File: src/rtl/div_seq_ctrl_pkg.sv
// Shared definitions for the EX-stage sequential divider: widths, handshake
// levels and the FSM state encoding.
package div_seq_ctrl_pkg;

  localparam int DIV_DATA_W   = 32;
  localparam int DIV_RESULT_W = 2 * DIV_DATA_W;
  localparam int DIV_CNT_W    = 6;

  localparam logic DIV_RESULT_READY     = 1'b1;
  localparam logic DIV_RESULT_NOT_READY = 1'b0;
  localparam logic DIV_START            = 1'b1;
  localparam logic DIV_STOP             = 1'b0;

  typedef enum logic [1:0] {
    ST_FREE   = 2'b00,
    ST_BYZERO = 2'b01,
    ST_ON     = 2'b10,
    ST_END    = 2'b11
  } div_state_e;

endpackage

File: src/rtl/div_seq_ctrl_if.sv
// EX-stage <-> divider request/result bundle. The master is the EX stage,
// the slave is the divider sequencer.
interface div_seq_ctrl_if
  import div_seq_ctrl_pkg::*;
#(
  parameter int DATA_W = DIV_DATA_W
);
  logic                  signed_div_i;
  logic [DATA_W-1:0]     opdata1_i;
  logic [DATA_W-1:0]     opdata2_i;
  logic                  start_i;
  logic                  annul_i;
  logic [2*DATA_W-1:0]   result_o;
  logic                  ready_o;
  logic                  stallreq_o;

  modport master (
    output signed_div_i, opdata1_i, opdata2_i, start_i, annul_i,
    input  result_o, ready_o, stallreq_o
  );

  modport slave (
    input  signed_div_i, opdata1_i, opdata2_i, start_i, annul_i,
    output result_o, ready_o, stallreq_o
  );
endinterface

File: src/rtl/div_seq_ctrl_cond_neg.sv
// Conditional two's-complement negate; used for operand magnitudes and for
// the quotient/remainder sign fix-up.
module cond_neg #(
  parameter int W = 32
) (
  input  logic         en_i,
  input  logic [W-1:0] data_i,
  output logic [W-1:0] data_o
);
  assign data_o = en_i ? (~data_i + W'(1)) : data_i;
endmodule

File: src/rtl/div_seq_ctrl.sv
// Radix-2 restoring DIV/DIVU sequencer with stall request and flush annul.
// Build option DIV_EARLY_EXIT_EN: finish in one cycle when |dividend| < |divisor|.
module div_seq_ctrl
  import div_seq_ctrl_pkg::*;
#(
  parameter int DATA_W = DIV_DATA_W
) (
  input  logic              clk,
  input  logic              rst,
  div_seq_ctrl_if.slave     bus
);
  localparam int CNT_W = $clog2(DATA_W) + 1;

  div_state_e            state_q, state_d;
  logic [CNT_W-1:0]      cnt_q, cnt_d;
  logic [2*DATA_W:0]     shift_q, shift_d;
  logic [DATA_W-1:0]     divisor_q, divisor_d;
  logic                  neg_quo_q, neg_quo_d;
  logic                  neg_rem_q, neg_rem_d;
  logic [2*DATA_W-1:0]   result_q, result_d;
  logic                  ready_q, ready_d;

  logic                  op1_neg, op2_neg;
  logic [DATA_W-1:0]     abs1, abs2, quo_fix, rem_fix;
  logic [DATA_W:0]       diff;

  assign op1_neg = bus.signed_div_i & bus.opdata1_i[DATA_W-1];
  assign op2_neg = bus.signed_div_i & bus.opdata2_i[DATA_W-1];

  cond_neg #(.W(DATA_W)) u_abs1 (.en_i(op1_neg), .data_i(bus.opdata1_i), .data_o(abs1));
  cond_neg #(.W(DATA_W)) u_abs2 (.en_i(op2_neg), .data_i(bus.opdata2_i), .data_o(abs2));

  // Quotient accumulates in the low half, partial remainder sits above it.
  cond_neg #(.W(DATA_W)) u_quo (.en_i(neg_quo_q), .data_i(shift_q[DATA_W-1:0]),
                                .data_o(quo_fix));
  cond_neg #(.W(DATA_W)) u_rem (.en_i(neg_rem_q), .data_i(shift_q[2*DATA_W:DATA_W+1]),
                                .data_o(rem_fix));

  assign diff = {1'b0, shift_q[2*DATA_W-1:DATA_W]} - {1'b0, divisor_q};

  // NOTE: every next-state signal gets its hold value first so no path through
  // the case statement can leave one unassigned and infer a latch.
  always_comb begin
    state_d   = state_q;
    cnt_d     = cnt_q;
    shift_d   = shift_q;
    divisor_d = divisor_q;
    neg_quo_d = neg_quo_q;
    neg_rem_d = neg_rem_q;
    result_d  = result_q;
    ready_d   = ready_q;

    case (state_q)
      ST_FREE: begin
        ready_d  = DIV_RESULT_NOT_READY;
        result_d = '0;
        if (bus.start_i == DIV_START && !bus.annul_i) begin
          if (bus.opdata2_i == '0) begin
            state_d = ST_BYZERO;
          end else begin
            state_d   = ST_ON;
            cnt_d     = '0;
            shift_d   = {{DATA_W{1'b0}}, abs1, 1'b0};
            divisor_d = abs2;
            neg_quo_d = op1_neg ^ op2_neg;
            neg_rem_d = op1_neg;
`ifdef DIV_EARLY_EXIT_EN
            // Skip the loop: remainder is the dividend, quotient is zero.
            if (abs1 < abs2) begin
              cnt_d   = CNT_W'(DATA_W);
              shift_d = {abs1, 1'b0, {DATA_W{1'b0}}};
            end
`endif
          end
        end
      end

      ST_BYZERO: begin
        if (bus.annul_i) begin
          state_d = ST_FREE;
        end else begin
          state_d  = ST_END;
          result_d = '0;
          ready_d  = DIV_RESULT_READY;
        end
      end

      ST_ON: begin
        if (bus.annul_i) begin
          state_d = ST_FREE;
          cnt_d   = '0;
        end else if (cnt_q != CNT_W'(DATA_W)) begin
          if (diff[DATA_W]) shift_d = {shift_q[2*DATA_W-1:0], 1'b0};
          else              shift_d = {diff[DATA_W-1:0], shift_q[DATA_W-1:0], 1'b1};
          cnt_d = cnt_q + CNT_W'(1);
        end else begin
          state_d  = ST_END;
          cnt_d    = '0;
          result_d = {rem_fix, quo_fix};
          ready_d  = DIV_RESULT_READY;
        end
      end

      ST_END: begin
        if (bus.start_i == DIV_STOP) begin
          state_d  = ST_FREE;
          ready_d  = DIV_RESULT_NOT_READY;
          result_d = '0;
        end
      end

      default: state_d = ST_FREE;
    endcase
  end

  // NOTE: sequential state uses non-blocking assignments so every register
  // samples the pre-edge values regardless of statement order.
  always_ff @(posedge clk or negedge rst) begin
    if (!rst) begin
      state_q   <= ST_FREE;
      cnt_q     <= '0;
      shift_q   <= '0;
      divisor_q <= '0;
      neg_quo_q <= 1'b0;
      neg_rem_q <= 1'b0;
      result_q  <= '0;
      ready_q   <= DIV_RESULT_NOT_READY;
    end else begin
      state_q   <= state_d;
      cnt_q     <= cnt_d;
      shift_q   <= shift_d;
      divisor_q <= divisor_d;
      neg_quo_q <= neg_quo_d;
      neg_rem_q <= neg_rem_d;
      result_q  <= result_d;
      ready_q   <= ready_d;
    end
  end

  assign bus.result_o   = result_q;
  assign bus.ready_o    = ready_q;
  assign bus.stallreq_o = bus.start_i & ~ready_q & ~bus.annul_i;

endmodule
File: src/flat_wrapper.sv
// flat-port wrapper written by rule: the top's interface ports become plain ports
module div_seq_ctrl_flat import div_seq_ctrl_pkg::*;
#(
  parameter int DATA_W = DIV_DATA_W
)
  (clk, rst, bus_signed_div_i, bus_opdata1_i, bus_opdata2_i, bus_start_i, bus_annul_i, bus_result_o, bus_ready_o, bus_stallreq_o);
  div_seq_ctrl_if #(.DATA_W(DATA_W)) bus_i ();
  input  logic clk;
  input  logic rst;
  input wire logic [$bits(bus_i.signed_div_i)-1:0] bus_signed_div_i;
  input wire logic [$bits(bus_i.opdata1_i)-1:0] bus_opdata1_i;
  input wire logic [$bits(bus_i.opdata2_i)-1:0] bus_opdata2_i;
  input wire logic [$bits(bus_i.start_i)-1:0] bus_start_i;
  input wire logic [$bits(bus_i.annul_i)-1:0] bus_annul_i;
  output wire logic [$bits(bus_i.result_o)-1:0] bus_result_o;
  output wire logic [$bits(bus_i.ready_o)-1:0] bus_ready_o;
  output wire logic [$bits(bus_i.stallreq_o)-1:0] bus_stallreq_o;
  assign bus_i.signed_div_i = bus_signed_div_i;
  assign bus_i.opdata1_i = bus_opdata1_i;
  assign bus_i.opdata2_i = bus_opdata2_i;
  assign bus_i.start_i = bus_start_i;
  assign bus_i.annul_i = bus_annul_i;
  assign bus_result_o = bus_i.result_o;
  assign bus_ready_o = bus_i.ready_o;
  assign bus_stallreq_o = bus_i.stallreq_o;
  div_seq_ctrl #(.DATA_W(DATA_W)) u_core (.clk(clk), .rst(rst), .bus(bus_i));
endmodule
File: config.mk
export PLATFORM = ihp-sg13g2
export DESIGN_NAME = div_seq_ctrl_flat
export DESIGN_NICKNAME = d
export VERILOG_FILES = /design/src/rtl/div_seq_ctrl_pkg.sv /design/src/rtl/div_seq_ctrl_if.sv /design/src/rtl/div_seq_ctrl_cond_neg.sv /design/src/rtl/div_seq_ctrl.sv /design/src/flat_wrapper.sv
export SDC_FILE = /design/constraint.sdc
export NUM_CORES = 1
export LEC_CHECK = 0
export BUFFER_PORTS_ARGS = -buffer_cell sg13g2_buf_2
export CELL_PAD_IN_SITES_DETAIL_PLACEMENT = 0
export CELL_PAD_IN_SITES_GLOBAL_PLACEMENT = 2
export CORE_ASPECT_RATIO = 1.1
export CORE_UTILIZATION = 35
export DETAILED_ROUTE_END_ITERATION = 10
export HOLD_SLACK_MARGIN = 0.05
export PLACE_DENSITY_LB_ADDON = 0.05
export SLEW_MARGIN = 30
export SYNTH_ARGS = -nofsm -noshare
export SYNTH_HDL_FRONTEND = slang
export SYNTH_SLANG_ARGS = --single-unit
File: constraint.sdc
create_clock -name clk -period 2.7 [get_ports clk]
set_input_delay 0.27 -clock clk [delete_from_list [all_inputs] [get_ports clk]]
set_output_delay 0.27 -clock clk [all_outputs]
set_load 0.01 [all_outputs]
File: ihp-sg13g2_excerpts/config.mk
# Some lines of ihp-sg13g2/config.mk
# The design's config.mk overrides what is set with ?=.
export DONT_USE_CELLS += \
sg13g2_lgcp_1 \
sg13g2_sighold \
sg13g2_slgcp_1 \
sg13g2_dfrbp_2
export IO_PLACER_V ?= Metal2
export IO_PLACER_H ?= Metal3
export CORE_MARGIN ?= 17.5
export PLACE_DENSITY ?= 0.65
export MIN_ROUTING_LAYER    ?= Metal2
export MAX_ROUTING_LAYER    ?= Metal5
File: ihp-sg13g2_excerpts/tech.lef
# Some lines of ihp-sg13g2/lef/sg13g2_tech.lef
LAYER Metal2
  TYPE ROUTING ;
  DIRECTION VERTICAL ;
  PITCH 0.48 ;
  WIDTH 0.20 ;
END Metal2
LAYER Metal3
  TYPE ROUTING ;
  DIRECTION HORIZONTAL ;
  PITCH 0.42 ;
  WIDTH 0.20 ;
END Metal3
LAYER Metal4
  TYPE ROUTING ;
  DIRECTION VERTICAL ;
  PITCH 0.48 ;
  WIDTH 0.20 ;
END Metal4
LAYER Metal5
  TYPE ROUTING ;
  DIRECTION HORIZONTAL ;
  PITCH 0.42 ;
  WIDTH 0.20 ;
END Metal5
# Some lines of ihp-sg13g2/lef/sg13g2_stdcell.lef
SITE CoreSite
  CLASS CORE ;
  SIZE 0.48 BY 3.78 ;
END CoreSite
File: ihp-sg13g2_excerpts/setRC.tcl
# Some lines of ihp-sg13g2/setRC.tcl
# Resistance in kohm and capacitance in pF, per um of wire. Final timing uses extracted values instead.
set_layer_rc -layer Metal2 -resistance 2.53519E-03 -capacitance 1.69121E-04
set_layer_rc -layer Metal3 -resistance 1.54329E-03 -capacitance 1.82832E-04
set_layer_rc -layer Metal4 -resistance 6.31424E-04 -capacitance 1.66454E-04
set_layer_rc -layer Metal5 -resistance 6.84051E-04 -capacitance 8.57431E-05
set_wire_rc -signal -resistance 2.07259E-03 -capacitance 1.73072E-04
set_wire_rc -clock -resistance 2.48603E-03 -capacitance 1.44812E-04
File: ihp-sg13g2_excerpts/cells.lib
/* An excerpt, not the whole library; the values are those that the flow read. Cells: for some kinds
   of gate, the type with the most instances after synthesis (run 1). Some cells of the worst setup
   path after synthesis (run 1) are included. Some of that path's arcs have their delay table, with
   only the index points near the path's slews and loads. Where several tables fit an arc's edges,
   the slowest sets its delay; tables that set no delay on this path are left out. Other cells,
   attributes and tables are omitted. */
/* ihp-sg13g2/lib/sg13g2_stdcell_typ_1p20V_25C.lib */
library (sg13g2_stdcell_typ_1p20V_25C) {
  delay_model : table_lookup;
  capacitive_load_unit (1,pf);
  leakage_power_unit : "1pW";
  time_unit : "1ns";
  voltage_unit : "1V";
  nom_temperature : 25;
  nom_voltage : 1.2;
  operating_conditions (sg13g2_stdcell_typ_1p20V_25C) {
    process : 1;
    temperature : 25;
    voltage : 1.2;
  }
  lu_table_template (TIMING_DELAY_7x7ds1) {
    variable_1 : input_net_transition;
    variable_2 : total_output_net_capacitance;
  }
  cell (sg13g2_a22oi_1) {
    area : 10.8486;
    pin (Y) {
      direction : "output";
      function : "!((A1*A2)+(B1*B2))";
      timing () {
        related_pin : "B1";
        timing_sense : negative_unate;
        timing_type : combinational;
        when : "(A1 * !A2)";
        cell_rise (TIMING_DELAY_7x7ds1) {
          index_1 ("0.0186, 0.0966, 0.174");
          index_2 ("0.001, 0.0234, 0.039");
          values ( \
            "0.0570122, 0.189285, 0.279486", \
            "0.0875936, 0.225227, 0.315707", \
            "0.108453, 0.259634, 0.350844" \
          );
        }
      }
    }
    pin (A1) {
      direction : "input";
      capacitance : 0.00310361;
    }
    pin (A2) {
      direction : "input";
      capacitance : 0.00309569;
    }
    pin (B1) {
      direction : "input";
      capacitance : 0.00303787;
    }
    pin (B2) {
      direction : "input";
      capacitance : 0.00301539;
    }
  }
  cell (sg13g2_dfrbpq_1) {
    area : 48.9888;
    cell_leakage_power : 510.516;
    pin (Q) {
      direction : "output";
      function : "IQ";
    }
    pin (CLK) {
      direction : "input";
      capacitance : 0.00276968;
    }
    pin (D) {
      direction : "input";
      capacitance : 0.00141962;
    }
    pin (RESET_B) {
      direction : "input";
      capacitance : 0.00508666;
    }
    ff (IQ,IQN) {
      clear : "RESET_B'";
      clocked_on : "CLK";
      next_state : "D";
    }
  }
  cell (sg13g2_nand2_1) {
    area : 7.2576;
    cell_leakage_power : 81.2456;
    pin (Y) {
      direction : "output";
      function : "!(A*B)";
    }
    pin (A) {
      direction : "input";
      capacitance : 0.00288593;
    }
    pin (B) {
      direction : "input";
      capacitance : 0.00297812;
    }
  }
  cell (sg13g2_nand4_1) {
    area : 10.8864;
    pin (Y) {
      direction : "output";
      function : "!(A*B*C*D)";
      timing () {
        related_pin : "D";
        timing_sense : negative_unate;
        timing_type : combinational;
        cell_fall (TIMING_DELAY_7x7ds1) {
          index_1 ("0.0186, 0.0966, 0.174");
          index_2 ("0.001, 0.0234");
          values ( \
            "0.0829563, 0.26089", \
            "0.108794, 0.289985", \
            "0.1265, 0.313436" \
          );
        }
      }
    }
    pin (A) {
      direction : "input";
      capacitance : 0.00287103;
    }
    pin (B) {
      direction : "input";
      capacitance : 0.00301034;
    }
    pin (C) {
      direction : "input";
      capacitance : 0.00302907;
    }
    pin (D) {
      direction : "input";
      capacitance : 0.00299934;
    }
  }
  cell (sg13g2_nor3_2) {
    area : 16.3296;
    pin (Y) {
      direction : "output";
      function : "!(A+B+C)";
      timing () {
        related_pin : "C";
        timing_sense : negative_unate;
        timing_type : combinational;
        cell_rise (TIMING_DELAY_7x7ds1) {
          index_1 ("0.0186, 0.0966, 0.174");
          index_2 ("0.001, 0.0468");
          values ( \
            "0.0462979, 0.253526", \
            "0.0695274, 0.282839", \
            "0.0837911, 0.313448" \
          );
        }
      }
    }
    pin (A) {
      direction : "input";
      capacitance : 0.00575969;
    }
    pin (B) {
      direction : "input";
      capacitance : 0.0057518;
    }
    pin (C) {
      direction : "input";
      capacitance : 0.00557185;
    }
  }
  cell (sg13g2_o21ai_1) {
    area : 9.072;
    cell_leakage_power : 126.64;
    pin (Y) {
      direction : "output";
      function : "!((A1+A2)*B1)";
    }
    pin (A1) {
      direction : "input";
      capacitance : 0.00337155;
    }
    pin (A2) {
      direction : "input";
      capacitance : 0.0033406;
    }
    pin (B1) {
      direction : "input";
      capacitance : 0.00320963;
    }
  }
  cell (sg13g2_or3_1) {
    area : 12.7008;
    pin (X) {
      direction : "output";
      function : "(A+B+C)";
      timing () {
        related_pin : "B";
        timing_sense : positive_unate;
        timing_type : combinational;
        cell_fall (TIMING_DELAY_7x7ds1) {
          index_1 ("0.0186, 0.0966, 0.174");
          index_2 ("0.001, 0.0234");
          values ( \
            "0.128107, 0.203094", \
            "0.156272, 0.231527", \
            "0.177169, 0.254006" \
          );
        }
      }
    }
    pin (A) {
      direction : "input";
      capacitance : 0.00259423;
    }
    pin (B) {
      direction : "input";
      capacitance : 0.00252763;
    }
    pin (C) {
      direction : "input";
      capacitance : 0.00240308;
    }
  }
}
==> Word-level counts from Yosys, hierarchy flattened <==
Cells that the tools add are included.
Widths: inputs -> output; s select.
{ "totals": {"reg_bits": 172, "inputBits": 69, "output_inout_bits": 66, "word_cells": 80} }
{ "op_classes": {"add_sub_neg": 6, "n_eq_ne": 12, "muxes": 32, "bitwise_logic": 12, "reduce_logical": 10} }
{ "op_table": {"columns": ["operator", "count"], "rows": [
  ["$mux 65", 5],
  ["$mux 64", 4],
  ["$pmux 64 s4", 1],
  ["$pmux 65 s2", 1],
  ["$add 32x1->32 const B", 4],
  ["$mux 32", 4],
  ["$not 32->32", 4],
  ["$sub 32x32->33", 1],
  ["$logic_not 32->1", 1],
  ["$mux 6", 4],
  ["$mux 2", 6],
  ["$pmux 6 s2", 1],
  ["$ne 2x2->1 const B", 5],
  ["$reduce_and 3->1", 3],
  ["$pmux 2 s4", 1],
  ["$add 6x1->6 const B", 1],
  ["$ne 6x6->1 const B", 1],
  ["$reduce_and 5->1", 1],
  ["$and 1x1->1", 4],
  ["$eq 2x2->1 const B", 2],
  ["$mux 1", 4],
  ["$ne 2x1->1 const B", 2],
  ["$pmux 1 s4", 1],
  ["$reduce_and 4->1", 1],
  ["other kinds (8)", 10]
]} }

==> Longest topological paths before layout <==
Gate-level depths: netlist (run 1).
{ "logic_depth": {"ltp_word": 6, "mapped_depth": 16, "depth_no_buf": 11} }

==> Hierarchy <==
Synthesis (run 1) repeated with hierarchy kept, for this count alone.
{ "hier_totals": {"hier_cells": 1525, "area_unflattened_um2": 21717.9} }
{ "by_module_without_submodules": {"columns": ["module", "instances", "cells_per_inst", "area_per_inst_um2", "seq_area_each_um2"], "rows": [
  ["div_seq_ctrl", 1, 1133, 17305.3, 8426.1],
  ["cond_neg", 4, 98, 1103.2, 0.0]
]} }

==> Least setup slack after synthesis (run 1) <==
No wires, ideal clock.
{ "synth_timing": {"path_kind": "input-to-reg", "start": "input bus_opdata1_i[1]", "end": "register u_core.shift_q[32]", "setup_time_ns": 0.129, "arrival_ns": 1.885, "t_required_ns": 2.571, "slack_ns": 0.686, "path_stages": 13, "n_path_buf": 2, "cell_sequence": "or4_1 buf_2 nor4_2 nand4_1 nor3_2 nand2_2 or3_1 buf_2 nor4_2 nand2b_1 o21ai_1 nand4_1 a22oi_1"} }
{ "synth_via": {"elab_chain_cells": 6} }
{ "synth_lines": {"columns": ["item", "line_no", "rtl"], "rows": [
  ["from (decl)", "flat_wrapper.sv:11", "input wire logic [$bits(bus_i.opdata1_i)-1:0] bus_opdata1_i;"],
  ["$not 32->32", "div_seq_ctrl_cond_neg.sv:10", "assign data_o = en_i ? (~data_i + W'(1)) : data_i;"],
  ["$add 32x1->32", "div_seq_ctrl_cond_neg.sv:10", null],
  ["$mux 32", "div_seq_ctrl_cond_neg.sv:10", null],
  ["$mux 65", "div_seq_ctrl.sv:58", "if (bus.opdata2_i == '0) begin"],
  ["$mux 65", "div_seq_ctrl.sv:57", "if (bus.start_i == DIV_START && !bus.annul_i) begin"],
  ["$pmux 65 s2", "div_seq_ctrl.sv:53", "case (state_q)"],
  ["to (signal assigned)", "div_seq_ctrl.sv:131", "shift_q <= shift_d;"],
  ["to (decl)", "div_seq_ctrl.sv:16", "logic [2*DATA_W:0] shift_q, shift_d;"]
]} }
No other way between the ends. The select of a mux whose other input is x is not followed.
A chain may end at the register's enable or synchronous reset.

==> Worst setup path in the final report (run 1) <==
{ "layout_timing": {"start": "register u_core.shift_q[1]", "end": "register u_core.result_q[30] (netlist: u_core.bus.result_o[30])"} }
{ "layout_via": {"elab_chain_cells": 6} }
{ "layout_lines": {"columns": ["item", "line_no", "rtl"], "rows": [
  ["$not 32->32", "div_seq_ctrl_cond_neg.sv:10", null],
  ["$add 32x1->32", "div_seq_ctrl_cond_neg.sv:10", null],
  ["$mux 32", "div_seq_ctrl_cond_neg.sv:10", null],
  ["$mux 64", "div_seq_ctrl.sv:92", "end else if (cnt_q != CNT_W'(DATA_W)) begin"],
  ["$mux 64", "div_seq_ctrl.sv:89", "if (bus.annul_i) begin"],
  ["$pmux 64 s4", "div_seq_ctrl.sv:53", null],
  ["to (signal assigned)", "div_seq_ctrl.sv:135", "result_q <= result_d;"],
  ["to (decl)", "div_seq_ctrl.sv:20", "logic [2*DATA_W-1:0] result_q, result_d;"]
]} }
No other way between the ends. The select of a mux whose other input is x is not followed.

==> Cells and area after synthesis (run 1), for the excerpt's cell types <==
{ "synth_cell_usage": {"columns": ["cell", "count", "total_area_um2"], "rows": [
  ["o21ai_1", 235, 2131.9],
  ["nand2_1", 221, 1603.9],
  ["dfrbpq_1", 172, 8426.1],
  ["or3_1", 16, 203.2],
  ["nand4_1", 13, 141.5],
  ["a22oi_1", 11, 119.3],
  ["nor3_2", 3, 49.0],
  ["other types (30)", 842, 8665.6],
  ["all cells", 1513, 21340.6]
]} }

==> Cell delays on the worst setup path before layout (run 1) <==
No wires, ideal clock.
{ "synth_path_start": {"path_kind": "input-to-reg", "port_arrival_ns": 0.2700} }
{ "synth_path_arcs": {"columns": ["cell", "pins", "edge_in_out", "input_transition_ns", "output_load_pF", "cell_delay_ns"], "rows": [
  ["or4_1", "A -> X", "fall -> fall", 0.0000, 0.0026, 0.1862],
  ["buf_2", "A -> X", "fall -> fall", 0.0407, 0.0138, 0.0887],
  ["nor4_2", "C -> Y", "fall -> rise", 0.0350, 0.0092, 0.1460],
  ["nand4_1", "D -> Y", "rise -> fall", 0.1398, 0.0114, 0.2043],
  ["nor3_2", "C -> Y", "fall -> rise", 0.1634, 0.0208, 0.1799],
  ["nand2_2", "A -> Y", "rise -> fall", 0.1790, 0.0112, 0.0937],
  ["or3_1", "B -> X", "fall -> fall", 0.0712, 0.0026, 0.1524],
  ["buf_2", "A -> X", "fall -> fall", 0.0332, 0.0142, 0.0856],
  ["nor4_2", "D -> Y", "fall -> rise", 0.0352, 0.0062, 0.0987],
  ["nand2b_1", "B -> Y", "rise -> fall", 0.1143, 0.0060, 0.0891],
  ["o21ai_1", "A2 -> Y", "fall -> rise", 0.0583, 0.0031, 0.0887],
  ["nand4_1", "D -> Y", "rise -> fall", 0.0732, 0.0029, 0.1163],
  ["a22oi_1", "B1 -> Y", "fall -> rise", 0.0842, 0.0014, 0.0852]
]} }
{ "synth_path_end": {"arrival_ns": 1.8849, "t_required_ns": 2.5706, "slack_ns": 0.6858} }

==> results of run 1 <==
-- area by class of cell --
type / instances / area share [%]
inverters: 65 / 1.48
clock buffers: 49 / 6.24
multi-input cells: 1142 / 47.2
clock inverters: 12 / 0.271
flip-flops and latches: 172 / 35.0
repair buffers: 282 / 9.87
-- through the flow --
step / total power [W] / utilization [%]
final: 0.0101 / 39.9
after global routing: 0.0108 / 39.9
after CTS: 0.0102 / 39.9
after detailed placement: 0.00753 / 37.3
after global placement: 0.00753 / 37.3
after floorplan: 0.00681 / -
-- synth_stat cells, types with 3 or more instances --
cell type    n
nand4_1     13
nand3_1     43
nor4_1      15
or2_2        4
a221oi_1    16
or4_1        5
mux2_1       9
dfrbpq_1   172
a21o_1      19
or3_1       16
a21oi_1     80
buf_4        9
buf_8        6
nor2b_1     34
inv_1       64
nand3b_1     7
buf_1       87
or2_1       17
a22oi_1     11
and3_1       5
xor2_1      66
nand2b_1    37
nor2_1      86
and4_1       4
and2_1      23
nor3_2       3
nor4_2       7
xnor2_1    111
nand2_1    221
nor3_1      50
buf_2       32
o21ai_1    235
-- worst reg2reg max path, stage delays in order, from the launching register on --
cell and delay (ns):
dfrbpq_1 0.22, or4_1 0.26, or4_2 0.24, nor4_2 0.15
nand4_1 0.28, o21ai_1 0.30, nand3b_1 0.18, nor3_2 0.19
nand2b_2 0.08, o21ai_1 0.11, xnor2_1 0.12, o21ai_1 0.06
-- where the power goes --
group	internal [W]	switching (W)
registers	0.00403	0.000390
clock network	0.00177	0.000883
logic	0.00132	0.00174
-- how the worst max path moves through the flow --
stage | startpoint | to | slack (ns) | cells after the start
2_1_floorplan | bus_opdata1_i[1] | u_core.shift_q[32] | 0.69 | 13
3_3_place_gp | bus_opdata2_i[1] | u_core.shift_q[25] | 0.29 | 12
3_5_place_dp | bus_opdata2_i[1] | u_core.shift_q[25] | 0.29 | 12
4_1_cts | u_core.shift_q[1] | u_core.bus.result_o[30] | 0.37 | 11
5_1_grt | u_core.shift_q[1] | u_core.bus.result_o[30] | 0.14 | 11
6_report | u_core.shift_q[1] | u_core.bus.result_o[30] | 0.38 | 11
-- per-layer routing --
metal | share of wire [%] | wire [um] | vias to the layer above
Metal1 | - | - | 5599
Metal5 | 0 | 0 | -
Metal4 | 1.3 | 603 | 0
Metal2 | 52 | 24800 | 4713
Metal3 | 47 | 22400 | 71
-- cells by family (layout without fill, tap and decap cells) --
group           after synthesis  in the layout  synth area share (%)
flops                       172            172                  39.5
compound gates              361            361                  16.2
buf+inv                     199            408                  7.26
simple gates                595            595                  24.3
xor+xnor                    177            177                  12.0
mux                           9              9                 0.765
-- state kept, by name, summed over array words and instances (netlist names) --
| register | flops |
|---|---|
| u_core.shift_q | 65 |
| u_core.state_q | 2 |
| u_core.neg_rem_q | 1 |
| u_core.neg_quo_q | 1 |
| u_core.cnt_q | 6 |
| u_core.bus.ready_o | 1 |
| u_core.divisor_q | 32 |
| u_core.bus.result_o | 64 |
==> out/qor.csv, run 1 <==
stage,metric,value,unit
outcome,status,finished with violations,
outcome,failing checks,max-fanout violations,
critical_path,crit-path max FO,6,
synth,cell taking the most area after synthesis,dfrbpq_1,
timing,final setup fails,0,
synth,mapped cell area,21300,um2
critical_path,crit path max-delay cell type,o21ai_1,
synth,post-synth cell types,37,
synth,Syn Inst Count,1513,
grt,Metal4 GRT Util,0.0163,%
critical_path,"Data arrival, critical path",2.57,ns
timing,final setup margin,0.385,ns
synth,Mean Syn Cell Area,14.1,um2
routing,# DRC,0,
hold_path,Hold Path Class,primary input to flip-flop,
hold_path,Hold Crit Depth,2,
clock_tree,CTS Hold Buffers Added,0,
timing,post-layout min period,2.32,ns
critical_path,"delay-heaviest family, CP",simple AND/OR/NAND/NOR gates,
routing,Final ANT Viol Nets,0,
synth,Yosys top cell area share,39.5,%
routing,aggregate routed wire length,47.8,mm
synth,ranking of synthesized cells by area,"dfrbpq_1 (39%), o21ai_1 (10%), xnor2_1 (7.5%)",
clock_tree,Num CTS Buffers,49,
synth,ys flop type,dfrbpq_1,
synth,synth warn,1,
timing,"Hold Vio Cnt, Final",0,
critical_path,Startpoint Class,flip-flop,
cells_and_area,"commonest cells after routing, fill and taps aside","o21ai_1 (235), nand2_1 (221), dfrbpq_1 (172)",
grt,largest net degree at the start of global routing,17,
critical_path,worst-path cell chain,or4_1 -> or4_2 -> nor4_2 -> nand4_1 -> o21ai_1 -> nand3b_1 -> nor3_2 -> nand2b_2 -> o21ai_1 -> xnor2_1 -> o21ai_1,
clock_tree,clock tree buffer depth,3,
cells_and_area,nets,1781,
routing,DR vias/cell,6.03,
routing,routed len/inst,27.7,um
cells_and_area,area grow syn2layout,12.9,%
power_and_ir_drop,LEAKAGE,2370,nW
placement,routability cong.,0.484,
grt,total gr overflow,0,
die,IO Pins,135,
die,Core ar.,60300,um2
clock_tree,Post-CTS Resized,0,
power_and_ir_drop,Pwr per Cell Area,420,nW/um2
critical_path,"Data required, critical path",2.96,ns
timing,fmax,0.432,GHz
clock_tree,Worst-Skew Late Latency,0.38,ns
critical_path,RR Endpoint,u_core.bus.result_o[30],
cells_and_area,Fillers,3920,
power_and_ir_drop,VDD IR max,17.0,mV
synth,post-synthesis register bit count,172,
die,chip width,270,um
timing,Final TNS setup,0,ns
cells_and_area,antenna cells,0,
critical_path,WS Path Type,flip-flop to flip-flop,
critical_path,"reg-to-reg slack, setup",0.38,ns
placement,post-DP HPWL,38.9,mm
timing,Slew @ Worst Pin,0.457,ns
timing,clk_skew,0.00669,ns
grt,grt peak-use layer,Metal2,
critical_path,Crit. End Element,flip-flop,
placement,pre-CTS setup slack,0.288,ns
run,MaxCap Viol Count,0,
critical_path,"slowest stage delay, CP",0.30,ns
grt,Metal3 usage,13.4,%
critical_path,r2r startpoint,u_core.shift_q[1],
routing,DR iter-0 viols,424,
timing,Max transition margin,81.8,%
die,n_taps,0,
cells_and_area,final std cells w/o fill,1722,
grt,routing usage on Metal2,18.7,%
routing,Detailed Routing Iterations Pass 1,4,
grt,initial antenna violation count,0,
die,Die Footprint,79500,um2
clock_tree,H-tree depth,5,
timing,final worst path period share,85.8,%
critical_path,Most Frequent Cell on Critical Path,o21ai_1,
timing,max-fanout violation count,1,
grt,global-route usage over all layers,7.90,%
placement,placed insts,1661,
die,row cnt,68,
grt,first-pass GRT wire length,73.5,mm
clock_tree,CTS tree,done,
synth,syn_nets,1582,
cells_and_area,post-route cell area,24100,um2
routing,DR vias,10400,
hold_path,Hold Crit Start,bus_opdata2_i[0],
critical_path,R2R cell count,11,
die,Die H,294,um
clock_tree,# clock sinks,172,
die,Starting Density,35.4,%
grt,vias in the first global route,10900,
timing,max-slew violations,0,
hold_path,Worst Hold End,u_core.divisor_q[0],
timing,RSZ-0062 raised after global routing,false,
critical_path,Buf/Inv on CP,0,
cells_and_area,fraction of layout cells with a size suffix above 1,13.0,%
clock_tree,setup repair bufs after CTS,0,
timing,final hold slack,0.120,ns
cells_and_area,"most common cell after layout, fill and taps aside",o21ai_1,
placement,placed cell areas,22500,um2
cells_and_area,Sequential Area,8430,um2
cells_and_area,multi-input combinational cell area,11400,um2
clock_tree,"CTS clk-pin slew, worst paths",0.03,ns
clock_tree,clk root buf,buf_8,
synth,"Seq/Total Area, Yosys",39.5,%
placement,port bufs,134,
(Power assumes the default switching activity.)
==> inputs of run 2 (changes only) <==
--- a/config.mk
+++ b/config.mk
@@ -5,6 +5,7 @@
 export SDC_FILE = /design/constraint.sdc
 export NUM_CORES = 1
 export LEC_CHECK = 0
+export ABC_AREA = 1
 export BUFFER_PORTS_ARGS = -buffer_cell sg13g2_buf_2
 export CELL_PAD_IN_SITES_DETAIL_PLACEMENT = 0
 export CELL_PAD_IN_SITES_GLOBAL_PLACEMENT = 2
==> run 2 against run 1 <==
Net effect: the run ends with max-fanout violations, negative setup slack unresolved; wire length increased by 11%; sequential share of layout area decreased by 5.1 points; first-iteration DRC count decreased by 2.8%; clock power about the same; sequential cell count unchanged; critical path depth increased by 26; sequential power increased by 19%; critical path type is now primary input to flip-flop; critical endpoint is now u_core.shift_q[43].
==> out/qor.csv, run 2 <==
stage,metric,value,unit
outcome,status,finished with violations,
outcome,failing checks,"max-fanout violations, negative setup slack",
routing,DR vias,12000,
placement,port bufs,134,
routing,aggregate routed wire length,53.1,mm
placement,placed insts,1931,
clock_tree,# clock sinks,172,
power_and_ir_drop,VDD IR max,16.3,mV
cells_and_area,fraction of layout cells with a size suffix above 1,22.6,%
synth,post-synthesis register bit count,172,
routing,Final ANT Viol Nets,0,
critical_path,WS Path Type,primary input to flip-flop,
synth,syn_nets,1610,
routing,Detailed Routing Iterations Pass 1,4,
die,Die H,289,um
timing,Max transition margin,80.1,%
hold_path,Hold Crit Depth,3,
synth,Yosys top cell area share,41.1,%
routing,routed len/inst,24.1,um
clock_tree,CTS tree,done,
synth,ys flop type,dfrbpq_1,
routing,DR vias/cell,5.43,
clock_tree,Worst-Skew Late Latency,0.38,ns
timing,fmax,0.313,GHz
routing,wire length on Metal3,22.7,mm
critical_path,"delay-heaviest family, CP",simple AND/OR/NAND/NOR gates,
routing,# DRC,0,
cells_and_area,"commonest cells after routing, fill and taps aside","buf_1 (460), nand2_1 (256), o21ai_1 (195)",
placement,post-DP HPWL,39.1,mm
critical_path,crit path max-delay cell type,or2_2,
timing,final hold slack,0.115,ns
timing,final setup fails,121,
synth,post-synth cell types,33,
die,Core ar.,57500,um2
placement,placed cell areas,23500,um2
clock_tree,CTS Hold Buffers Added,0,
synth,Mean Syn Cell Area,13.3,um2
timing,post-layout min period,3.19,ns
placement,routability cong.,0.487,
die,Die Footprint,76700,um2
timing,"Hold Vio Cnt, Final",0,
critical_path,Startpoint Class,primary input,
synth,cell taking the most area after synthesis,dfrbpq_1,
synth,compound-cell area share of the yosys netlist,17.9,%
critical_path,cell depth of the worst setup path,37,
critical_path,Buf/Inv on CP,6,
routing,DR iter-0 viols,412,
timing,max-slew violations,0,
synth,"count leader, synth",nand2_1,
timing,final setup margin,-0.490,ns
critical_path,crit-path max FO,8,
cells_and_area,post-route cell area,28300,um2
cells_and_area,area grow syn2layout,37.9,%
grt,initial antenna violation count,0,
synth,largest family of logic cells by synthesized area,simple AND/OR/NAND/NOR gates,
die,n_taps,0,
clock_tree,Num CTS Buffers,49,
critical_path,"Data arrival, critical path",3.43,ns
critical_path,"reg-to-reg slack, setup",-0.41,ns
die,chip width,266,um
run,MaxCap Viol Count,0,
hold_path,Hold Path Class,primary input to flip-flop,
die,Starting Density,35.6,%
die,row cnt,66,
placement,pre-CTS setup slack,-0.926,ns
grt,vias in the first global route,12400,
cells_and_area,Fillers,3537,
power_and_ir_drop,total power,0.0149,W
clock_tree,clk root buf,buf_8,
timing,RSZ-0062 raised after global routing,true,
synth,ranking of synthesized cells by area,"dfrbpq_1 (41%), nand2_1 (10%), o21ai_1 (8.6%)",
synth,simple-gate share of the synthesized area,27.6,%
grt,total gr overflow,0,
grt,largest net degree at the start of global routing,17,
critical_path,"Data required, critical path",2.94,ns
synth,multiplexer share of the synthesized area,0.0886,%
routing,WL Metal2,29.1,mm
synth,mapped cell area,20500,um2
timing,clk_skew,0.0100,ns
synth,synth warn,1,
timing,Slew @ Worst Pin,0.500,ns
clock_tree,"CTS clk-pin slew, worst paths",0.03,ns
power_and_ir_drop,Pwr per Cell Area,528,nW/um2
clock_tree,H-tree depth,5,
critical_path,Crit. End Element,flip-flop,
critical_path,R2R cell count,37,
critical_path,"slowest stage delay, CP",0.16,ns
cells_and_area,nets,2261,
cells_and_area,antenna cells,0,
cells_and_area,Sequential Area,8430,um2
clock_tree,clock tree buffer depth,3,
cells_and_area,multi-input combinational cell area,10800,um2
cells_and_area,number of flip-flops in the largest register,65,
timing,max-fanout violation count,1,
die,IO Pins,135,
cells_and_area,largest register by flop count,u_core.shift_q,
synth,"Seq/Total Area, Yosys",41.1,%
synth,synth cell count leaders,"nand2_1 (284), o21ai_1 (195), a21oi_1 (172), dfrbpq_1 (172), nor2_1 (161)",
synth,Syn Inst Count,1541,
cells_and_area,"most common cell after layout, fill and taps aside",buf_1,
grt,first-pass GRT wire length,83.3,mm
critical_path,Most Frequent Cell on Critical Path,nor2_2,
timing,final worst path period share,118,%
grt,global-route usage over all layers,9.16,%
synth,xor/xnor share of the synthesized area,4.61,%
cells_and_area,final std cells w/o fill,2202,
power_and_ir_drop,LEAKAGE,2000,nW
routing,DR WL Metal4,1.33,mm
-- run 2: path summary, 6_finish.rpt --
path	start	to
setup / recovery	bus_opdata2_i[2]	u_core.shift_q[43]
hold / removal	bus_opdata2_i[27]	u_core.divisor_q[27]
setup reg to reg	u_core.shift_q[0]	u_core.bus.result_o[14]
hold reg to reg	u_core.bus.result_o[24]	u_core.bus.result_o[24]
max in group asynchronous	rst	u_core.bus.result_o[5]
min in group asynchronous	rst	u_core.divisor_q[8]
-- run 2: power by group --
part	internal (W)	total, W	switching (W)
Clock	0.00177	0.00267	0.000899
Sequential	0.00477	0.00524	0.000464
Combinational	0.00319	0.00702	0.00383
Total	0.00974	0.0149	0.00519
-- run 2: layout make-up --
cell class | instances | share of cell area, %
clock buffers | 49 | 5.32
clock inverters | 12 | 0.231
inverters | 154 | 3.49
multi-input cells | 1143 | 38.3
flip-flops and latches | 172 | 29.8
repair buffers | 672 | 22.9
-- run 2: logic make-up (layout without fill, tap and decap cells) --
kind of cell           after synthesis  after routing
multiplexers                         1              1
flip-flops                         172            172
buffers and inverters              226            887
AND/OR/NAND/NOR                    684            684
AO/OA/AOI/OAI                      393            393
XOR/XNOR                            65             65
-- run 2: per-stage QoR --
stage	util [%]	setup TNS (ns)
3_3_place_gp	40.9	-85.12
3_5_place_dp	40.9	-88.65
6_report	49.2	-46.36
2_1_floorplan	-	-30.63
5_1_grt	49.2	-81.57
4_1_cts	48.4	-39.60
-- run 2: worst min-delay path, cell delays in order --
cell and delay, ns:
buf_2 0.06, xnor2_1 0.08, a21oi_1 0.05
-- run 2: layer usage --
metal / global-route usage, % / part of all wire, % / vias to the layer above
Metal5: 0 / 0 / -
Metal3: 14.5 / 43 / 169
Metal4: 0.519 / 2.5 / 0
Metal2: 22.3 / 55 / 5309
Metal1: - / - / 6485
-- run 2: repair_timing --
| item | 4_1_cts | 5_1_grt |
|---|---|---|
| endpoints found under the setup margin | 120 | 132 |
| setup buffers | 255 | 71 |
| resized for setup | 136 | 134 |
| pin swaps | 29 | 59 |
==> inputs of run 3 (changes only) <==
--- a/config.mk
+++ b/config.mk
@@ -8,7 +8,7 @@
 export ABC_AREA = 1
 export BUFFER_PORTS_ARGS = -buffer_cell sg13g2_buf_2
 export CELL_PAD_IN_SITES_DETAIL_PLACEMENT = 0
-export CELL_PAD_IN_SITES_GLOBAL_PLACEMENT = 2
+export CELL_PAD_IN_SITES_GLOBAL_PLACEMENT = 1
 export CORE_ASPECT_RATIO = 1.1
 export CORE_UTILIZATION = 35
 export DETAILED_ROUTE_END_ITERATION = 10
==> run 3 against run 2 <==
Net effect: the flow still finishes with violations (max-fanout violations, negative setup slack); global-route usage is 0.080 points higher; worst setup slack worse by 0.11 ns; maximum frequency is 3.2% lower; die area stayed put; first-iteration DRC count is 54% higher; register-to-register slack worse by 0.19 ns; largest cell class unchanged; largest power group unchanged.
==> out/qor.csv, run 3 (synthesized netlist as in run 2, its figures left out) <==
stage,metric,value,unit
hold_path,Hold Path Class,primary input to flip-flop,
cells_and_area,nets,2225,
timing,final setup margin,-0.595,ns
routing,DR vias,11800,
cells_and_area,Final Util,49.2,%
cells_and_area,fraction of layout cells with a size suffix above 1,22.4,%
placement,post-DP HPWL,39.1,mm
die,chip width,266,um
clock_tree,"CTS clk-pin slew, worst paths",0.03,ns
timing,RSZ-0062 raised after global routing,true,
cells_and_area,Fillers,3527,
routing,Detailed Routing Iterations Pass 1,5,
critical_path,crit path max-delay cell type,dfrbpq_2,
die,Starting Density,35.6,%
die,IO Pins,135,
critical_path,r2r startpoint,u_core.shift_q[33],
outcome,status,finished with violations,
cells_and_area,number of flip-flops in the largest register,65,
timing,final worst path period share,122,%
cells_and_area,final std cells w/o fill,2166,
grt,global-route usage over all layers,9.24,%
routing,routed len/inst,24.2,um
placement,pre-CTS setup slack,-1.09,ns
timing,max-fanout violation count,1,
grt,largest net degree at the start of global routing,17,
routing,Final ANT Viol Nets,0,
critical_path,"slowest stage delay, CP",0.19,ns
clock_tree,H-tree depth,5,
power_and_ir_drop,Pwr per Cell Area,550,nW/um2
outcome,failing checks,"max-fanout violations, negative setup slack",
routing,aggregate routed wire length,52.4,mm
run,MaxCap Viol Count,0,
routing,wire length on Metal3,21.9,mm
routing,Highest Signal Layer,Metal4,
critical_path,WS Path Type,flip-flop to flip-flop,
power_and_ir_drop,VDD IR max,14.6,mV
power_and_ir_drop,LEAKAGE,2000,nW
grt,first-pass GRT wire length,84.1,mm
timing,"Hold Vio Cnt, Final",0,
clock_tree,Worst-Skew Late Latency,0.38,ns
cells_and_area,largest register by flop count,u_core.shift_q,
clock_tree,Num CTS Buffers,49,
die,Die Footprint,76700,um2
timing,post-layout min period,3.30,ns
timing,Slew @ Worst Pin,0.367,ns
placement,routability cong.,0.482,
timing,Max transition margin,85.4,%
routing,DR iter-0 viols,636,
critical_path,crit path from,u_core.shift_q[33],
clock_tree,clock tree buffer depth,3,
die,n_taps,0,
routing,WL Metal2,29.2,mm
cells_and_area,antenna cells,0,
critical_path,Startpoint Class,flip-flop,
die,Die H,289,um
hold_path,Hold Crit Start,bus_opdata2_i[15],
clock_tree,clk root buf,buf_8,
critical_path,"Data arrival, critical path",3.54,ns
clock_tree,CTS tree,done,
cells_and_area,"commonest cells after routing, fill and taps aside","buf_1 (430), nand2_1 (263), o21ai_1 (195)",
critical_path,crit-path max FO,3,
timing,final setup fails,121,
clock_tree,CTS Hold Buffers Added,0,
timing,clk_skew,0.00648,ns
clock_tree,# clock sinks,172,
timing,max-slew violations,0,
timing,final hold slack,0.116,ns
critical_path,"Data required, critical path",2.95,ns
die,Core ar.,57500,um2
placement,placed insts,1927,
timing,fmax,0.303,GHz
cells_and_area,area grow syn2layout,38.2,%
die,row cnt,66,
cells_and_area,"most common cell after layout, fill and taps aside",buf_1,
critical_path,Most Frequent Cell on Critical Path,nor2_2,
placement,port bufs,134,
routing,DR WL Metal4,1.27,mm
grt,vias in the first global route,12400,
grt,total gr overflow,0,
routing,DR vias/cell,5.46,
grt,initial antenna violation count,0,
critical_path,Crit. End Element,flip-flop,
routing,# DRC,0,
## run 3: cell count changes in the layout (fill, tap and decap cells not counted), sizes merged
| cell | delta |
|---|---|
| buf | -36 |
## run 3: final timing paths
path / end / slack (ns) / cells past startpoint
max in group asynchronous: u_core.bus.result_o[57] / 1.79 / 4
worst min-delay path: u_core.divisor_q[15] / 0.12 / 3
worst max-delay path: u_core.bus.result_o[63] / -0.60 / 38
min in group asynchronous: u_core.shift_q[41] / 0.25 / 2
worst max register to register: u_core.bus.result_o[63] / -0.60 / 38
worst min register to register: u_core.bus.result_o[0] / 0.29 / 2
## run 3: power by group
group          switching [W]  internal, W
registers           0.000452      0.00477
clock network       0.000895      0.00177
logic                0.00402      0.00364
total                0.00537       0.0102
## run 3: layout make-up
type	count	area [um2]	share of cell area, %
multi-input cells	1143	10800	38.1
clock inverters	12	65.3	0.231
repair buffers	636	6520	23.0
inverters	154	1000	3.54
flip-flops and latches	172	8430	29.8
clock buffers	49	1500	5.31
## run 3: layer usage
metal,vias up,GRT usage [%]
Metal5,-,0
Metal4,0,0.519
Metal3,186,14.1
Metal2,5223,23.2
Metal1,6415,-
## run 3: critical path, delay by kind of cell, from the launching register on
kind	cells	cell delay [ns]
buffers and inverters	7	0.42
DFF	1	0.19
AOI/OAI and AO/OA	4	0.38
and+or+nand+nor	27	2.17
## run 3: what timing repair did
action	4_1_cts	5_1_grt
gates resized for setup	90	160
cloned	0	0
pin swaps	28	51
setup buffers	285	40
endpoints found under the setup margin	119	133
## run 3: metrics by stage
step	area [um2]	setup TNS, ns	power (W)
final	28300	-45.26	0.0156
after global routing	28300	-89.71	0.0167
after CTS	27700	-42.14	0.0153
after detailed placement	23600	-90.58	0.0110
after global placement	23500	-84.79	0.0110
after floorplan	20700	-30.63	0.00894
